File: src/rtl/judge_pkg.sv
// Shared definitions for the rhythm-game judge, score and arrow generator blocks:
// game state codes, arrow codes, the arrow-to-button mask table and the judge FSM encoding.
package judge_pkg;

  localparam int CNT_W = 25;

  typedef enum logic [1:0] {
    GS_GAME  = 2'd0,
    GS_PAUSE = 2'd1,
    GS_RESET = 2'd2
  } game_state_e;

  localparam logic [4:0] ARROW_UP          = 5'd10;
  localparam logic [4:0] ARROW_DOWN        = 5'd11;
  localparam logic [4:0] ARROW_LEFT        = 5'd12;
  localparam logic [4:0] ARROW_RIGHT       = 5'd13;
  localparam logic [4:0] ARROW_UP_DOWN     = 5'd14;
  localparam logic [4:0] ARROW_UP_LEFT     = 5'd15;
  localparam logic [4:0] ARROW_UP_RIGHT    = 5'd16;
  localparam logic [4:0] ARROW_DOWN_LEFT   = 5'd17;
  localparam logic [4:0] ARROW_DOWN_RIGHT  = 5'd18;
  localparam logic [4:0] ARROW_LEFT_RIGHT  = 5'd19;
  localparam logic [4:0] ARROW_NONE        = 5'd20;

  typedef enum logic [2:0] {
    J_IDLE   = 3'd0,
    J_WINDOW = 3'd1,
    J_CHORD  = 3'd2,
    J_PULSE  = 3'd3,
    J_GAP    = 3'd4
  } judge_state_e;

  // Mask bit order is {up, down, left, right}; unknown codes behave like ARROW_NONE.
  function automatic logic [3:0] arrow_mask(input logic [4:0] code);
    case (code)
      ARROW_UP:         arrow_mask = 4'b1000;
      ARROW_DOWN:       arrow_mask = 4'b0100;
      ARROW_LEFT:       arrow_mask = 4'b0010;
      ARROW_RIGHT:      arrow_mask = 4'b0001;
      ARROW_UP_DOWN:    arrow_mask = 4'b1100;
      ARROW_UP_LEFT:    arrow_mask = 4'b1010;
      ARROW_UP_RIGHT:   arrow_mask = 4'b1001;
      ARROW_DOWN_LEFT:  arrow_mask = 4'b0110;
      ARROW_DOWN_RIGHT: arrow_mask = 4'b0101;
      ARROW_LEFT_RIGHT: arrow_mask = 4'b0011;
      ARROW_NONE:       arrow_mask = 4'b0000;
      default:          arrow_mask = 4'b0000;
    endcase
  endfunction

endpackage

File: src/rtl/judge_btn_sync.sv
// One button input: two-flop synchronizer into the clk domain followed by a
// rising-edge detector, so a held button yields a single one-cycle press.
module judge_btn_sync (
  input  logic clk,
  input  logic rst,
  input  logic btn_i,
  output logic edge_o
);

  logic meta_q;
  logic sync_q;
  logic prev_q;

  always_ff @(posedge clk) begin
    if (rst) begin
      meta_q <= 1'b0;
      sync_q <= 1'b0;
      prev_q <= 1'b0;
    end else begin
      meta_q <= btn_i;
      sync_q <= meta_q;
      prev_q <= sync_q;
    end
  end

  assign edge_o = sync_q & ~prev_q;

endmodule

File: src/rtl/hit_judge.sv
// Judges button chords against the current target arrow and emits separated verdict pulses.
// Define JUDGE_TIMEOUT_MISS_EN to turn an expired window with no press into an incorrectHit.
module hit_judge #(
  parameter int WINDOW_CYCLES = 25000000,
  parameter int CHORD_CYCLES  = 1000000,
  parameter int PULSE_CYCLES  = 4
) (
  input  logic       clk,
  input  logic       rst,
  input  logic [1:0] state,
  input  logic       btn_up,
  input  logic       btn_down,
  input  logic       btn_left,
  input  logic       btn_right,
  input  logic [4:0] arrow_code,
  input  logic       arrow_valid,
  output logic       judge_ready,
  output logic       correctHit,
  output logic       incorrectHit,
  output logic [3:0] press_mask
);

  import judge_pkg::*;

  localparam logic [CNT_W-1:0] WIN_LAST   = CNT_W'(WINDOW_CYCLES - 1);
  localparam logic [CNT_W-1:0] CHORD_LAST = CNT_W'(CHORD_CYCLES - 1);
  localparam logic [CNT_W-1:0] PULSE_LAST = CNT_W'(PULSE_CYCLES - 1);

  logic             syncClear;
  logic             paused;
  logic [3:0]       pressEdges;
  logic [3:0]       liveEdges;
  logic [3:0]       merged;

  judge_state_e     fsm_q, fsm_d;
  logic [CNT_W-1:0] cnt_q, cnt_d;
  logic [3:0]       acc_q, acc_d;
  logic [3:0]       target_q, target_d;
  logic             verdict_q, verdict_d;
  logic [3:0]       mask_q, mask_d;

  assign syncClear = rst | (state == GS_RESET);
  assign paused    = (state == GS_PAUSE);

  judge_btn_sync u_sync_up    (.clk(clk), .rst(syncClear), .btn_i(btn_up),    .edge_o(pressEdges[3]));
  judge_btn_sync u_sync_down  (.clk(clk), .rst(syncClear), .btn_i(btn_down),  .edge_o(pressEdges[2]));
  judge_btn_sync u_sync_left  (.clk(clk), .rst(syncClear), .btn_i(btn_left),  .edge_o(pressEdges[1]));
  judge_btn_sync u_sync_right (.clk(clk), .rst(syncClear), .btn_i(btn_right), .edge_o(pressEdges[0]));

  // Presses seen while paused are dropped, not deferred.
  assign liveEdges = paused ? 4'b0000 : pressEdges;
  assign merged    = acc_q | liveEdges;

  always_ff @(posedge clk) begin
    if (syncClear) begin
      fsm_q     <= J_IDLE;
      cnt_q     <= '0;
      acc_q     <= 4'b0000;
      target_q  <= 4'b0000;
      verdict_q <= 1'b0;
      mask_q    <= 4'b0000;
    end else begin
      fsm_q     <= fsm_d;
      cnt_q     <= cnt_d;
      acc_q     <= acc_d;
      target_q  <= target_d;
      verdict_q <= verdict_d;
      mask_q    <= mask_d;
    end
  end

  always_comb begin
    fsm_d     = fsm_q;
    cnt_d     = cnt_q;
    acc_d     = acc_q;
    target_d  = target_q;
    verdict_d = verdict_q;
    mask_d    = mask_q;
    if (!paused) begin
      case (fsm_q)
        J_IDLE: begin
          if (arrow_valid) begin
            target_d = arrow_mask(arrow_code);
            acc_d    = 4'b0000;
            cnt_d    = '0;
            fsm_d    = J_WINDOW;
          end
        end
        J_WINDOW: begin
          // The cycle of the first press is already the first chord cycle.
          if (|liveEdges) begin
            acc_d = merged;
            cnt_d = CNT_W'(1);
            fsm_d = J_CHORD;
          end else if (cnt_q == WIN_LAST) begin
            cnt_d = '0;
`ifdef JUDGE_TIMEOUT_MISS_EN
            if (target_q != 4'b0000) begin
              verdict_d = 1'b0;
              mask_d    = 4'b0000;
              fsm_d     = J_PULSE;
            end else begin
              fsm_d = J_IDLE;
            end
`else
            fsm_d = J_IDLE;
`endif
          end else begin
            cnt_d = cnt_q + CNT_W'(1);
          end
        end
        J_CHORD: begin
          acc_d = merged;
          if (cnt_q == CHORD_LAST) begin
            verdict_d = (merged == target_q);
            mask_d    = merged;
            cnt_d     = '0;
            fsm_d     = J_PULSE;
          end else begin
            cnt_d = cnt_q + CNT_W'(1);
          end
        end
        J_PULSE: begin
          if (cnt_q == PULSE_LAST) begin
            cnt_d = '0;
            fsm_d = J_GAP;
          end else begin
            cnt_d = cnt_q + CNT_W'(1);
          end
        end
        J_GAP: begin
          if (cnt_q == PULSE_LAST) begin
            cnt_d = '0;
            fsm_d = J_IDLE;
          end else begin
            cnt_d = cnt_q + CNT_W'(1);
          end
        end
        default: begin
          cnt_d = '0;
          fsm_d = J_IDLE;
        end
      endcase
    end
  end

  assign judge_ready  = (fsm_q == J_IDLE);
  assign correctHit   = (fsm_q == J_PULSE) &  verdict_q;
  assign incorrectHit = (fsm_q == J_PULSE) & ~verdict_q;
  assign press_mask   = mask_q;

endmodule

File: config.mk
export PLATFORM = ihp-sg13g2
export DESIGN_NAME = hit_judge
export DESIGN_NICKNAME = d
export VERILOG_FILES = /design/src/rtl/judge_pkg.sv /design/src/rtl/judge_btn_sync.sv /design/src/rtl/hit_judge.sv
export SDC_FILE = /design/constraint.sdc
export NUM_CORES = 1
export LEC_CHECK = 0
export ABC_AREA = 0
export BUFFER_PORTS_ARGS = -buffer_cell sg13g2_buf_2
export CORE_ASPECT_RATIO = 0.6
export CORE_MARGIN = 30
export CORE_UTILIZATION = 25
export CTS_BUF_LIST = sg13g2_buf_2
export DETAILED_ROUTE_END_ITERATION = 8
export PLACE_DENSITY_LB_ADDON = 0.2
export SYNTH_ARGS = -nofsm -noshare
export SYNTH_HDL_FRONTEND = slang
export SYNTH_SLANG_ARGS = --single-unit
File: constraint.sdc
create_clock -name clk -period 1.85 [get_ports clk]
set_clock_uncertainty 0.15 [all_clocks]
set_input_delay 0.185 -clock clk [delete_from_list [all_inputs] [get_ports clk]]
set_output_delay 0.185 -clock clk [all_outputs]
set_load 0.05 [all_outputs]
After elaboration in Yosys (flattened, before gate mapping)

Memories as Yosys holds them, arrays and structs flattened. A register that Yosys moved wholly into a read port is not among the register bits.
Cells that the tools add are included.

Equal/unequal tests: 16
Muxes and demuxes: 17
Order comparisons: 0
Reductions and logical operators: 9
Bitwise operators: 14
Shifts and indexed selects: 0
Add/sub/neg operators: 1
$mul: 0
Divide/modulo/power cells: 0

Operators by type and width:

| operator                | count |
|---|---|
| $mux W25                | 5 |
| $pmux W25 S4            | 1 |
| $add A25 B1 Y25 const B | 1 |
| $eq A25 B2 Y1 const B   | 1 |
| $eq A25 B20 Y1 const B  | 1 |
| $eq A25 B25 Y1 const B  | 1 |
| $mux W3                 | 6 |
| $pmux W3 S5             | 1 |
| $mux W4                 | 3 |
| $pmux W4 S3             | 1 |
| $ne A2 B2 Y1 const B    | 5 |
| $and A1 B1 Y1           | 6 |
| $eq A3 B2 Y1 const B    | 2 |
| $not A1 Y1              | 6 |
| $reduce_and A3 Y1       | 2 |
| $reduce_and A6 Y1       | 1 |
| $eq A4 B4 Y1            | 1 |
| $or A4 B4 Y4            | 1 |
| $reduce_and A4 Y1       | 1 |
| $reduce_or A4 Y1        | 1 |
| $eq A3 B1 Y1 const B    | 1 |
| $eq A3 B3 Y1 const B    | 1 |
| $logic_not A3 Y1        | 1 |
| $ne A3 B3 Y1 const B    | 1 |
| other kinds (6)         | 6 |

Memories: 1
ROM bits: 128
Bits of input ports: 14
Register bits after elaboration: 49
Output and inout bits: 7
Bits in latches: 0
Word-level logic and storage cells: 75
Bits in writable memories: 0

Memory list:

| memory           | depth | width | read ports | clocked after Yosys merged registers in | write ports | RTL line        | text |
|---|---|---|---|---|---|---|---|
| (name not given) | 32    | 4     | 1          | 1                                       | 0           | judge_pkg.sv:35 | `case (code)` |

Logic depth before layout (Yosys ltp)

Gate-level depths: netlist of run 1.

Depth after elaboration: 6
Depth in mapped cells: 8
Depth with buffers taken out: 6

By module

A second synthesis of run 1 with hierarchy kept.

Cells, all modules: 313
Area total of the unflattened synthesis: 5185.5 um2

By module, submodules not included:

| module         | area an instance (um2) | sequential area each (um2) | times used | cells each |
|---|---|---|---|---|
| hit_judge      | 4394.4                 | 2008.5                     | 1          | 281 |
| judge_btn_sync | 197.8                  | 147.0                      | 4          | 8 |

Least setup slack after synthesis of run 1

No wires, ideal clock.

Path kind: reg-to-reg
Start: reg fsm_q[0]
End: reg target_q[3]
Data required time: 1.575 ns
Cell stages (with the launch flop): 7
Setup slack: 0.258 ns
Buffers on the path: 2
Data arrival time: 1.317 ns
Clock period less this slack: 1.592 ns
Setup time: 0.125 ns
Cell sequence: dfrbpq_1 -> buf_1 -> nor3_1 -> nand3_1 -> buf_1 -> nor3_1 -> nor3_1

Longest elaborated chain between the ends: 2

Ends and longest elaborated chain:

| what                               | RTL line        | text |
|---|---|---|
| start, declared                    | hit_judge.sv:35 | `judge_state_e fsm_q, fsm_d;` |
| start signal, assigned             | hit_judge.sv:63 | `fsm_q <= fsm_d;` |
| $logic_not A3 Y1                   | --              |  |
| via judge_ready                    | hit_judge.sv:17 | `output logic judge_ready,` |
| $reduce_and A3 Y1 (no source line) | --              |  |
| end, declared                      | hit_judge.sv:38 | `logic [3:0] target_q, target_d;` |

The timed path passes the listed nets, and every way through them passes these cells.
A chain may end at the register's enable or synchronous reset.

Worst setup path in the final report of run 1

Start: reg cnt_q[5]
End: reg cnt_q[17]

Longest elaborated chain between the ends: 4
Elaborated cells between the ends (all ways): 9
Classes of those cells: 1 x add/sub; 3 x eq/ne; 5 x mux

Ends and longest elaborated chain:

| what                                              | RTL line        | text |
|---|---|---|
| start, declared                                   | hit_judge.sv:36 | `logic [CNT_W-1:0] cnt_q, cnt_d;` |
| start signal, assigned                            | hit_judge.sv:64 | `cnt_q <= cnt_d;` |
| $add A25 B1 Y25 or $eq A25 B25 Y1 (tied branches) | --              |  |
| $mux W25                                          | hit_judge.sv:95 | `end else if (cnt_q == WIN_LAST) begin` |
| $mux W25                                          | hit_judge.sv:91 | `if (\|liveEdges) begin` |
| $pmux W25 S4 (*)                                  | hit_judge.sv:80 | `case (fsm_q)` |

Mark *: on every way between the ends. The rest lies on a longest branch, timed or not.

==> run summary, run 1 <==
After technology mapping, the gate count stands at 318. At the end of routability-driven placement, the weighted congestion stood at 0.484. The total net switching power is 365 uW. Detailed placement finished with a half-perimeter wire length of 8060 um. After detailed placement, the design holds a cell count of 397. Timing would allow up to 608 MHz.

For the pin with the worst max-slew slack, the measured transition is 0.375 ns. The pin count of the biggest net entering global routing came out at 9. The total iterations of the first detailed-routing run is 4.

In the final design database the tool counted 430 nets. The count of buffers inserted at the top-level ports came out at 20. The clock sink count came out at 53. The launch point of the worst reg-to-reg path is cnt_q[5]. The worst register-to-register path ends at cnt_q[17]. The slowest stage of the critical path belongs to the cell sg13g2_nand4_1. The number of antenna violations at the first check in global routing is 0. The average vias per placed instance is 5.58. The cell family contributing the most delay on the critical path is simple AND/OR/NAND/NOR gates. The source-to-sink clock delay at the later pin of the worst-skew pair is 0.29 ns. The internal power contribution is 1.71 mW. The TritonCTS clock tree is done. The number of cells traversed by the worst register-to-register path is 7. The reported leakage power came out at 905 nW. The worst path uses 88.9% of the clock period.

The path with the worst hold slack has its endpoint at target_q[2]. The data arrival at the endpoint of the critical path came out at 1.66 ns. In this run the worst hold path is classified as input pin to flip-flop. In the post-synthesis netlist, the biggest area contributors are sg13g2_dfrbpq_1 50%, sg13g2_nor2_1 6.0%, sg13g2_a21oi_1 4.4%. Setup violations remaining at the end of the flow were counted as 0.

The fraction of final layout cells with drive strength greater than 1 is 9.35%. The share of total power dissipated in sequential elements is 75.0%. The core area is ~20000 um2.

The clock slew seen by the registers of the worst setup and hold paths came out at 0.10 ns. The initial DRC count came out at 54. The wire length of the first global-routing pass came out at 15700 um. The via count of the routed design is 2327. The worst hold path stage count is 4.

The number of clock buffers inserted by TritonCTS is 9. Summing every instance area after synthesis gives 5180 um2. The area of the die came out at between 40000 and 50000 um2. The signal on the critical path passes through nand4_1 > buf_4 > nor4_2 > nand4_1 > nor3_2 > a21oi_1 > nor3_1. The clock share of power came out at ~17%. The type of destination of the critical path is a flip-flop.

After synthesis, the netlist uses 31 different library cells. In this run switching power makes up about 18% of total power. Summed over all layers, the routed wires come to 10100 um. The combinational power share is 8.1%. The worst path in the final design needs a cycle of 1.65 ns, including I/O delays and setup. The total global routing track utilization is 3.29%.

The total of max-cap violations came out at 0. Among the stages of the critical path, the cell type that occurs most often is sg13g2_nand4_1. By instance count, the leading cell after synthesis is sg13g2_dfrbpq_1. The post-CTS resize count came out at 0. The number of nets with antenna violations after routing came out at 0. The startpoint identified for the worst hold timing path is arrow_code[2].

The remaining routing DRC violations came out at 0. The tree is rooted in a sg13g2_buf_2. The critical path data required time came out at 1.86 ns. The starting utilization of the core area came out at roughly a quarter. 0 antenna diodes ended up in the layout. The area share of the leading cell type in the synthesized netlist is 50.1%. The worst path buffer plus inverter count is 1. Excluding fillers, the count of instances in the completed layout stands at ~420.

The H-tree depth came out at 3. The sequential share of the synthesized area is 50.1%. Power spread over the standard cell area amounts to 347 nW/um2. The worst-case IR drop observed on VDD is 0.00222 V.

The slack of the critical path came out at 0.205 ns. The setup slack after placement came out at -0.00152 ns. The element type at the critical path start is a flip-flop. In this run the core area contains 29 standard-cell rows. From synthesis to final layout, the design area changed by 15.7%. The number of hold violations in the final report came out at 0. The worst setup slack for register-to-register paths came out at approximately 0.2 ns. A synthesized cell averages 16.3 um2. The post-synthesis register bit count is 53. The number of pins exceeding their max-slew limit in the final report is 0.

The flow ran to the end, and the final reports show no timing, DRC or antenna violations. The die is around 170 um tall. The largest fanout on the critical path is 3. The headroom to the max-slew limit is a little under nine tenths. The remaining global-route overflow is 0.

The commonest cells after synthesis are 53 x sg13g2_dfrbpq_1, 43 x sg13g2_nor2_1, 25 x sg13g2_a21oi_1, 25 x sg13g2_nand2_1, 22 x sg13g2_and2_1. By startpoint and endpoint, the worst setup path is classified as flip-flop to flip-flop. The Yosys warning count is 1. The cell taking the most area after synthesis is sg13g2_dfrbpq_1.

The average wire per cell in the routed design is approximately 24 um. The width of the die is 246 um. Setup repair after global routing left no endpoint under its margin. The max-fanout violation count is 0. The number of tap cells inserted came out at 0. The most used flip-flop cell after synthesis is sg13g2_dfrbpq_1. The largest buffer count on any clock path came out at 2. The number of top-level pins came out at 21. For this run, the slowest stage of the critical path takes 0.28 ns.

The number of global-route vias before repair came out at 2509.
==> layout by cell type (no fill, tap or decap), drive strengths merged <==
cell          n
a21o          6
a21oi        26
a221oi        1
a22oi         2
and2         22
and4          1
buf          50
dfrbpq       53
dlygate4sd3   5
inv          10
mux2          1
nand2        25
nand2b        6
nand3        12
nand3b        5
nand4         8
nor2         43
nor2b         8
nor3         17
nor4         12
o21ai        12
or2           2
or3           7
or4           6
tiehi        53
xnor2        14
xor2         10
==> stage by stage <==
step / cell area [um2] / total power [mW] / TNS [ns] / util [%] / hold WS (ns)
global placement: 5790 / 1.76 / 0 / 28.5 / 0.0951
CTS: 5980 / 2.10 / 0 / 29.5 / 0.00947
detailed placement: 5790 / 1.76 / -0.00152 / 28.5 / 0.0957
finish: 6000 / 2.08 / 0 / 29.5 / 0.0392
floorplan: 5560 / 1.71 / 0 / - / 0.0940
global route: 6000 / 2.15 / 0 / 29.5 / 0.0108
==> layer usage <==
layer   vias up  wire length, um  global-route usage, %
Metal5        -                0                      0
Metal4        0               60                      0
Metal3       24             5590                   6.69
Metal2     1024             4420                   6.38
Metal1     1279                -                      -
==> state kept, by name, summed over array words and instances (netlist names) <==
signal / flops
acc_q: 4
fsm_q: 3
press_mask: 4
u_sync_up.prev_q: 1
u_sync_down.meta_q: 1
u_sync_right.meta_q: 1
u_sync_down.sync_q: 1
u_sync_up.meta_q: 1
u_sync_down.prev_q: 1
verdict_q: 1
u_sync_left.meta_q: 1
u_sync_left.prev_q: 1
u_sync_right.prev_q: 1
target_q: 4
u_sync_right.sync_q: 1
cnt_q: 25
u_sync_up.sync_q: 1
u_sync_left.sync_q: 1
==> final cells by class <==
cell class	instances	area, um2
fill	1395	14300
sequential	53	2600
multi-input combinational	246	2460
timing repair buffer	46	425
tie	53	385
clock buffer	9	81.6
inverter	7	38.1
clock inverter	3	16.3
==> cells by family (layout without fill, tap and decap cells) <==
logic type / Yosys count / count (layout) / share of synthesized area [%]
buffers and inverters: 18 / 65 / 2.38
muxes: 1 / 1 / 0.350
AOI/OAI and AO/OA: 47 / 47 / 8.99
and+or+nand+nor: 174 / 174 / 31.3
other: 1 / 53 / 0.140
DFF: 53 / 53 / 50.1
xor gates and xnor gates: 24 / 24 / 6.72
==> worst register-to-register path: stages (launching register included) <==
cell             delay, ns
sg13g2_dfrbpq_1       0.23
sg13g2_nand4_1        0.13
sg13g2_buf_4          0.12
sg13g2_nor4_2         0.22
sg13g2_nand4_1        0.28
sg13g2_nor3_2         0.19
sg13g2_a21oi_1        0.11
sg13g2_nor3_1         0.10
==> power by group through the flow <==
stage | Clock, mW | Sequential (mW) | Combinational, mW
2_1_floorplan | 0 | 1.59 | 0.117
5_1_grt | 0.407 | 1.56 | 0.190
3_3_place_gp | 0 | 1.60 | 0.163
4_1_cts | 0.372 | 1.56 | 0.169
6_report | 0.351 | 1.56 | 0.169
3_5_place_dp | 0 | 1.60 | 0.163
==> worst max path at each step <==
| stage | start | end | slack, ns | cells past startpoint |
|---|---|---|---|---|
| after floorplan | fsm_q[0] | target_q[3] | 0.26 | 6 |
| after global placement | cnt_q[3] | cnt_q[15] | 0.06 | 6 |
| after detailed placement | cnt_q[5] | cnt_q[17] | -0.002 | 6 |
| after CTS | cnt_q[5] | cnt_q[15] | 0.11 | 6 |
| after global routing | cnt_q[5] | cnt_q[17] | 0.11 | 7 |
| final | cnt_q[5] | cnt_q[17] | 0.20 | 7 |
==> repair_timing <==
item | CTS | global route
setup buffers | 2 | 1
endpoints found under the setup margin | 2 | 4
hold buffers | 5 | 0
endpoints found under the hold margin | 5 | 0
pin swaps | 1 | 1
gates cloned | 0 | 0
No activity file was read; power rests on OpenSTA's default activity.
==> run 2, diff against run 1 <==
PLACE_DENSITY = 0.39   (was unset)
PLACE_DENSITY_LB_ADDON = unset   (was 0.2)
==> run summary, run 2 (same netlist as run 1, synthesis figures left out) <==
The flow ran to the end, and the final reports show no timing, DRC or antenna violations. The number of clock buffers inserted by TritonCTS is 9. The total global routing track utilization is 3.42%.

In this run the number of H-tree levels came out at 3. The number of top-level pins came out at 21. The total of max-cap violations is 0. For this design, the slowest cell found on the critical path is sg13g2_nor4_2. Traced cell by cell, the critical path runs through nor4_1 > nand3b_1 > buf_1 > nor4_2 > buf_1 > o21ai_1 > nor2_1. The total net switching power came out at 365 uW. The flip-flop count of the largest register, all copies and words added came out at 25. Once placement finished, the instance area stood at 5830 um2. The completed layout was analyzed and its total power is 2.08 mW.

The top cell types in the final layout, fill and taps aside, are 53 x sg13g2_dfrbpq_1, 53 x sg13g2_tiehi, 43 x sg13g2_nor2_1. The tree is rooted in a sg13g2_buf_2. The fmax is 617 MHz.

The number of gates resized after CTS was 0. The final period demand of the worst path came out at 1.62 ns. The starting utilization of the core area is 25.5%. For this run the aggregate overflow at the end of global routing stands at 0. After filler insertion, the fill cell instance count of the layout stands at 1378. The sum of negative setup slack came out at 0 ns. The clock share of power came out at between 10% and 20%. The wire length of the first global-routing pass is 16100 um. The measured slew at the worst slew-check pin came out at about 0.37 ns. The area of the die is ~42000 um2. The largest buffer count on any clock path is 2. Once layout is complete, the cells apart from fillers number 419.

The wire length on Metal4 came out at 16 um. STA classifies the critical path endpoint as a flip-flop. The half-perimeter wire length after detailed placement came out at 8500 um. Cells fill between 20 and 30% of the core in the end. Setup repair after global routing left no endpoint under its margin.

The worst setup slack for register-to-register paths is roughly 0.23 ns. The source-to-sink clock delay at the later pin of the worst-skew pair is 0.29 ns. Of the total power, combinational logic draws 8.3%. The area growth from synthesis to layout came out at 15.9%.

The number of standard-cell rows in the floorplan came out at 29. The width of the die is 246 um. The slack of the critical path came out at 0.228 ns. The overall die height is 172 um. The remaining routing DRC violations is 0. The data arrival at the endpoint of the critical path is approximately 1.6 ns. The number of pins exceeding their max-slew limit in the final report came out at 0.

The switching part of the total is 17.5%. The headroom to the max-slew limit is 85.2%. The TritonCTS clock tree is done. The fraction of final layout cells with drive strength greater than 1 is 9.79%. The setup slack after placement came out at 0.189 ns. The number of placed cells counting well taps came out at about 400. The number of antenna violations at the first check in global routing came out at 0. The floorplan step defined a core boundary enclosing around 20000 um2. After the first detailed-routing iteration, the DRC count stood at 44. The dominant cell type by count on the critical path is sg13g2_buf_1.

The total wire length came out at 10400 um. The total power per unit cell area came out at 347 nW/um2. The element type at the critical path start is a flip-flop. The via count of the routed design came out at 2349. The number of buffers and inverters on the critical path is 2. The post-layout instance area is 6010 um2.

Entering global routing, the biggest net connects 9 pins. The number of nets with antenna violations after routing came out at 0. Across the VDD grid, the largest voltage drop is 0.00183 V. The final-stage net count came out at ~430. After clock tree synthesis, the clock-pin slew on the worst setup and hold paths is 0.09 ns. In this run, flip-flops and latches consume 74.9% of the power. The average vias per placed instance is approximately 5.6.

The critical path data required time came out at ~1.9 ns. The internal power contribution is approximately 1.7 mW. The number of global-route vias before repair came to 2589. The number of hold violations in the final report is 0.

The final clock period utilization by the worst path came out at 87.7%. The Metal2 routed wirelength after detailed routing came out at just over 4000 um. In this run the worst hold path is classified as input pin to flip-flop. Broken down by cell family, the worst path's largest delay share belongs to simple AND/OR/NAND/NOR gates. The reported leakage power came out at roughly 910 nW. The largest fanout on the critical path is 8.

The count of buffers inserted at the top-level ports is 20. More flip-flops sit in one register than any other, and that register is cnt_q. The path type of the worst setup path is flip-flop to flip-flop.

The clock sink count is 53. The max-fanout violation count came out at 0. The number of tap cells inserted came out at 0. The average wire per cell in the routed design is 24.7 um. On the final layout, the worst hold slack is 0.0470 ns. The first detailed-routing pass ran for 4 iterations.

The antenna diode count came out at 0. The number of setup violations in the final report came out at 0. Routability-driven placement finished with a final weighted congestion of 0.471. The largest incremental delay on the critical path came out at 0.32 ns.

The total Metal3 wirelength after detailed routing came out at 6200 um.
-- run 2: path summary, 6_finish.rpt --
path	start	to	cells past startpoint
max	cnt_q[20]	press_mask[0]	7
min	rst	cnt_q[23]	4
max reg2reg	cnt_q[20]	press_mask[0]	7
min reg2reg	u_sync_up.meta_q	u_sync_up.sync_q	1
-- run 2: layout make-up --
cell class | count | area [um2] | area share (%)
clock inverter | 3 | 16.3 | 0.272
inverter | 7 | 38.1 | 0.634
tie | 53 | 385 | 6.40
clock buffer | 9 | 81.6 | 1.36
timing repair buffer | 48 | 434 | 7.22
sequential | 53 | 2600 | 43.2
multi-input combinational | 246 | 2460 | 40.9
-- run 2: worst reg2reg max path: cells and delay by family (launching register included) --
family / cells / stage delay, ns
AND/OR/NAND/NOR: 4 / 0.76
buffers and inverters: 2 / 0.30
flip-flops: 1 / 0.23
AO/OA/AOI/OAI: 1 / 0.07
-- run 2: power by group through the flow --
stage / combinational [mW] / clock [mW] / sequential (mW)
after floorplan: 0.117 / 0 / 1.59
after global placement: 0.170 / 0 / 1.60
after detailed placement: 0.170 / 0 / 1.60
after CTS: 0.175 / 0.376 / 1.56
after global routing: 0.195 / 0.416 / 1.55
final: 0.173 / 0.348 / 1.56
-- run 2: per-layer routing --
layer	share of wire, %	global-route usage, %
Metal4	0.15	0
Metal2	40	6.11
Metal3	60	7.36
Metal5	0	0
-- run 2: what timing repair did --
item | CTS | global route
endpoints found under the setup margin | 0 | 1
setup buffers | 0 | 1
hold buffers | 4 | 0
hold endpoints to repair | 4 | 0
==> run 3, diff against run 2 <==
MAX_ROUTING_LAYER = Metal4   (was unset)
==> run summary, run 3 (same netlist as run 1, synthesis figures left out) <==
More flip-flops sit in one register than any other, and that register is cnt_q. Among the stages of the critical path, the cell type that occurs most often is sg13g2_buf_1. After clock tree synthesis, the clock-pin slew on the worst setup and hold paths is 0.08 ns. The worst register-to-register path ends at press_mask[0]. STA classifies the critical path endpoint as a flip-flop.

Relative to the synthesized area, the layout overhead comes to 15.9%. The element type at the critical path start is a flip-flop. The remaining routing DRC violations is 0. The worst setup slack for register-to-register paths came out at ~0.23 ns. The H-tree depth came out at 3. The number of hold violations in the final report is 0. Routability-driven placement finished with a final weighted congestion of around 0.58. The flow inserted 0 tap cells. The startpoint identified for the worst hold timing path is arrow_code[2]. The detailed router finished its first iteration with 52 violations. After detailed routing, the average wire length per cell comes to 24.8 um. Grouping stages by cell kind, the critical path spends the most delay in simple AND/OR/NAND/NOR gates.

The final route contains 2363 vias. The final-stage net count came out at 432. The largest fanout on the critical path is 8. The total of max-cap violations is 0. The number of standard-cell rows in the floorplan came out at 29. The number of nets with antenna violations after routing is 0. Summed over all layers, the global routing overflow is 0. Setup repair after global routing left no endpoint under its margin. The startpoint identified for the worst register-to-register timing path is cnt_q[24]. The count of buffers inserted at the top-level ports is 20. The max-fanout violation count came out at 0. The total global routing track utilization came out at 4.77%.

Clock tree synthesis inserted a total of 9 buffers. The fmax is 617 MHz. Overall power consumption after layout is estimated at 2.08 mW.

The critical path data required time came out at 1.87 ns. Wires add up to 10400 um. The tree is rooted in a sg13g2_buf_2. The smallest hold slack came out at 0.0416 ns. The worst hold path stage count came out at 4.

The critical path goes through nor4_1 > nand3b_1 > buf_1 > nor4_2 > buf_1 > o21ai_1 > nor2_1. The number of antenna diodes in the final layout is 0. The endpoint of the worst hold path is target_q[2]. The measured slew at the worst slew-check pin is 0.369 ns. The top cell types in the final layout, fill and taps aside, are 53 x sg13g2_dfrbpq_1, 53 x sg13g2_tiehi, 43 x sg13g2_nor2_1. The worst supply voltage drop on vdd came out at 0.00183 V. The flip-flop count of the largest register, all copies and words added came out at 25.

The run finished with clean final reports. The number of pins exceeding their max-slew limit in the final report came out at 0. The half-perimeter wire length after detailed placement is 8500 um. The smallest clock period supported by the final layout is computed as between 1.5 and 2 ns.

The worst path buffer plus inverter count came out at 2. TritonCTS built the clock tree. The path type of the worst setup path is flip-flop to flip-flop. In this run the power density over the cells is 347 nW/um2. The area of the die is 42200 um2. Once the floorplan was initialized, standard cells occupied 25.5% of the core.

The setup slack after placement is 0.189 ns. The number of global-route vias before repair came out at 2615. The final clock period utilization by the worst path came out at 87.7%. The number of setup violations in the final report came out at 0. The clock sink count came out at 53.

The total iterations of the first detailed-routing run came out at 4. The pin count of the biggest net entering global routing is 9. The number of antenna violations at the first check in global routing came to 0. For the worst setup path, the data arrival time is 1.64 ns.

The number of top-level pins is 21. The number of cells traversed by the worst register-to-register path is 7. The source-to-sink clock delay at the later pin of the worst-skew pair is 0.29 ns. The sum of negative setup slack is 0 ns.

The largest incremental delay on the critical path came out at 0.32 ns. The worst min-delay path class is input pin to flip-flop. The wire length of the first global-routing pass came out at 16100 um.

The largest individual stage delay along the critical path comes from the cell sg13g2_nor4_2. The average vias per placed instance came out at about 5.6. Measured along the x axis, the die boundary spans 246 um.

The core area is 20300 um2. The reported leakage power is between 900 and 1000 nW. The largest buffer count on any clock path is 2. The overall die height came out at 172 um. The headroom to the max-slew limit came out at 85.3%. The fraction of final layout cells with drive strength greater than 1 is 9.79%. The slack of the critical path is 0.228 ns.
-- run 3: cell counts in the layout (fill, tap and decap cells not counted) --
No cell type changed its count.
-- run 3: worst max path at each step --
stage,startpoint,end,slack [ns],cells after the start
after CTS,cnt_q[3],cnt_q[17],0.17,6
after detailed placement,cnt_q[3],cnt_q[11],0.19,6
after global placement,cnt_q[3],cnt_q[11],0.18,6
final,cnt_q[24],press_mask[0],0.23,7
after global routing,cnt_q[12],cnt_q[24],0.07,7
after floorplan,fsm_q[0],target_q[3],0.26,6
-- run 3: metal layers --
layer   vias up  global-route usage [%]  routed length [um]
Metal5        -                       -                   0
Metal4        0                       0                  14
Metal3        6                    7.37                6210
Metal2     1070                    6.12                4180
Metal1     1287                       -                   -
-- run 3: where the power goes --
group	internal, mW	switching, mW
Combinational	0.0624	0.111
Sequential	1.55	0.00835
Clock	0.102	0.246
-- run 3: stage by stage --
stage / cell area (um2) / std cells / util (%)
2_1_floorplan: 5560 / 370 / -
3_3_place_gp: 5830 / 402 / 28.7
3_5_place_dp: 5830 / 402 / 28.7
4_1_cts: 5990 / 418 / 29.5
5_1_grt: 6010 / 419 / 29.6
6_report: 6010 / 419 / 29.6
-- run 3: worst reg2reg max path: stages (launching register included) --
cell	delay, ns
sg13g2_dfrbpq_1	0.23
sg13g2_nor4_1	0.20
sg13g2_nand3b_1	0.19
sg13g2_buf_1	0.13
sg13g2_nor4_2	0.32
sg13g2_buf_1	0.17
sg13g2_o21ai_1	0.06
sg13g2_nor2_1	0.06
-- run 3: cell type report --
class / instances / area [um2]
flip-flops and latches: 53 / 2600
fillers: 1378 / 14300
clock inverters: 3 / 16.3
inverters: 7 / 38.1
multi-input cells: 246 / 2460
clock buffers: 9 / 81.6
tie cells: 53 / 385
repair buffers: 48 / 434
-- run 3: timing repair --
| item | CTS | global route |
|---|---|---|
| setup buffers | 0 | 1 |
| hold buffers | 4 | 0 |
| hold endpoints to repair | 4 | 0 |
| endpoints found under the setup margin | 0 | 1 |
| resized for setup | 0 | 0 |
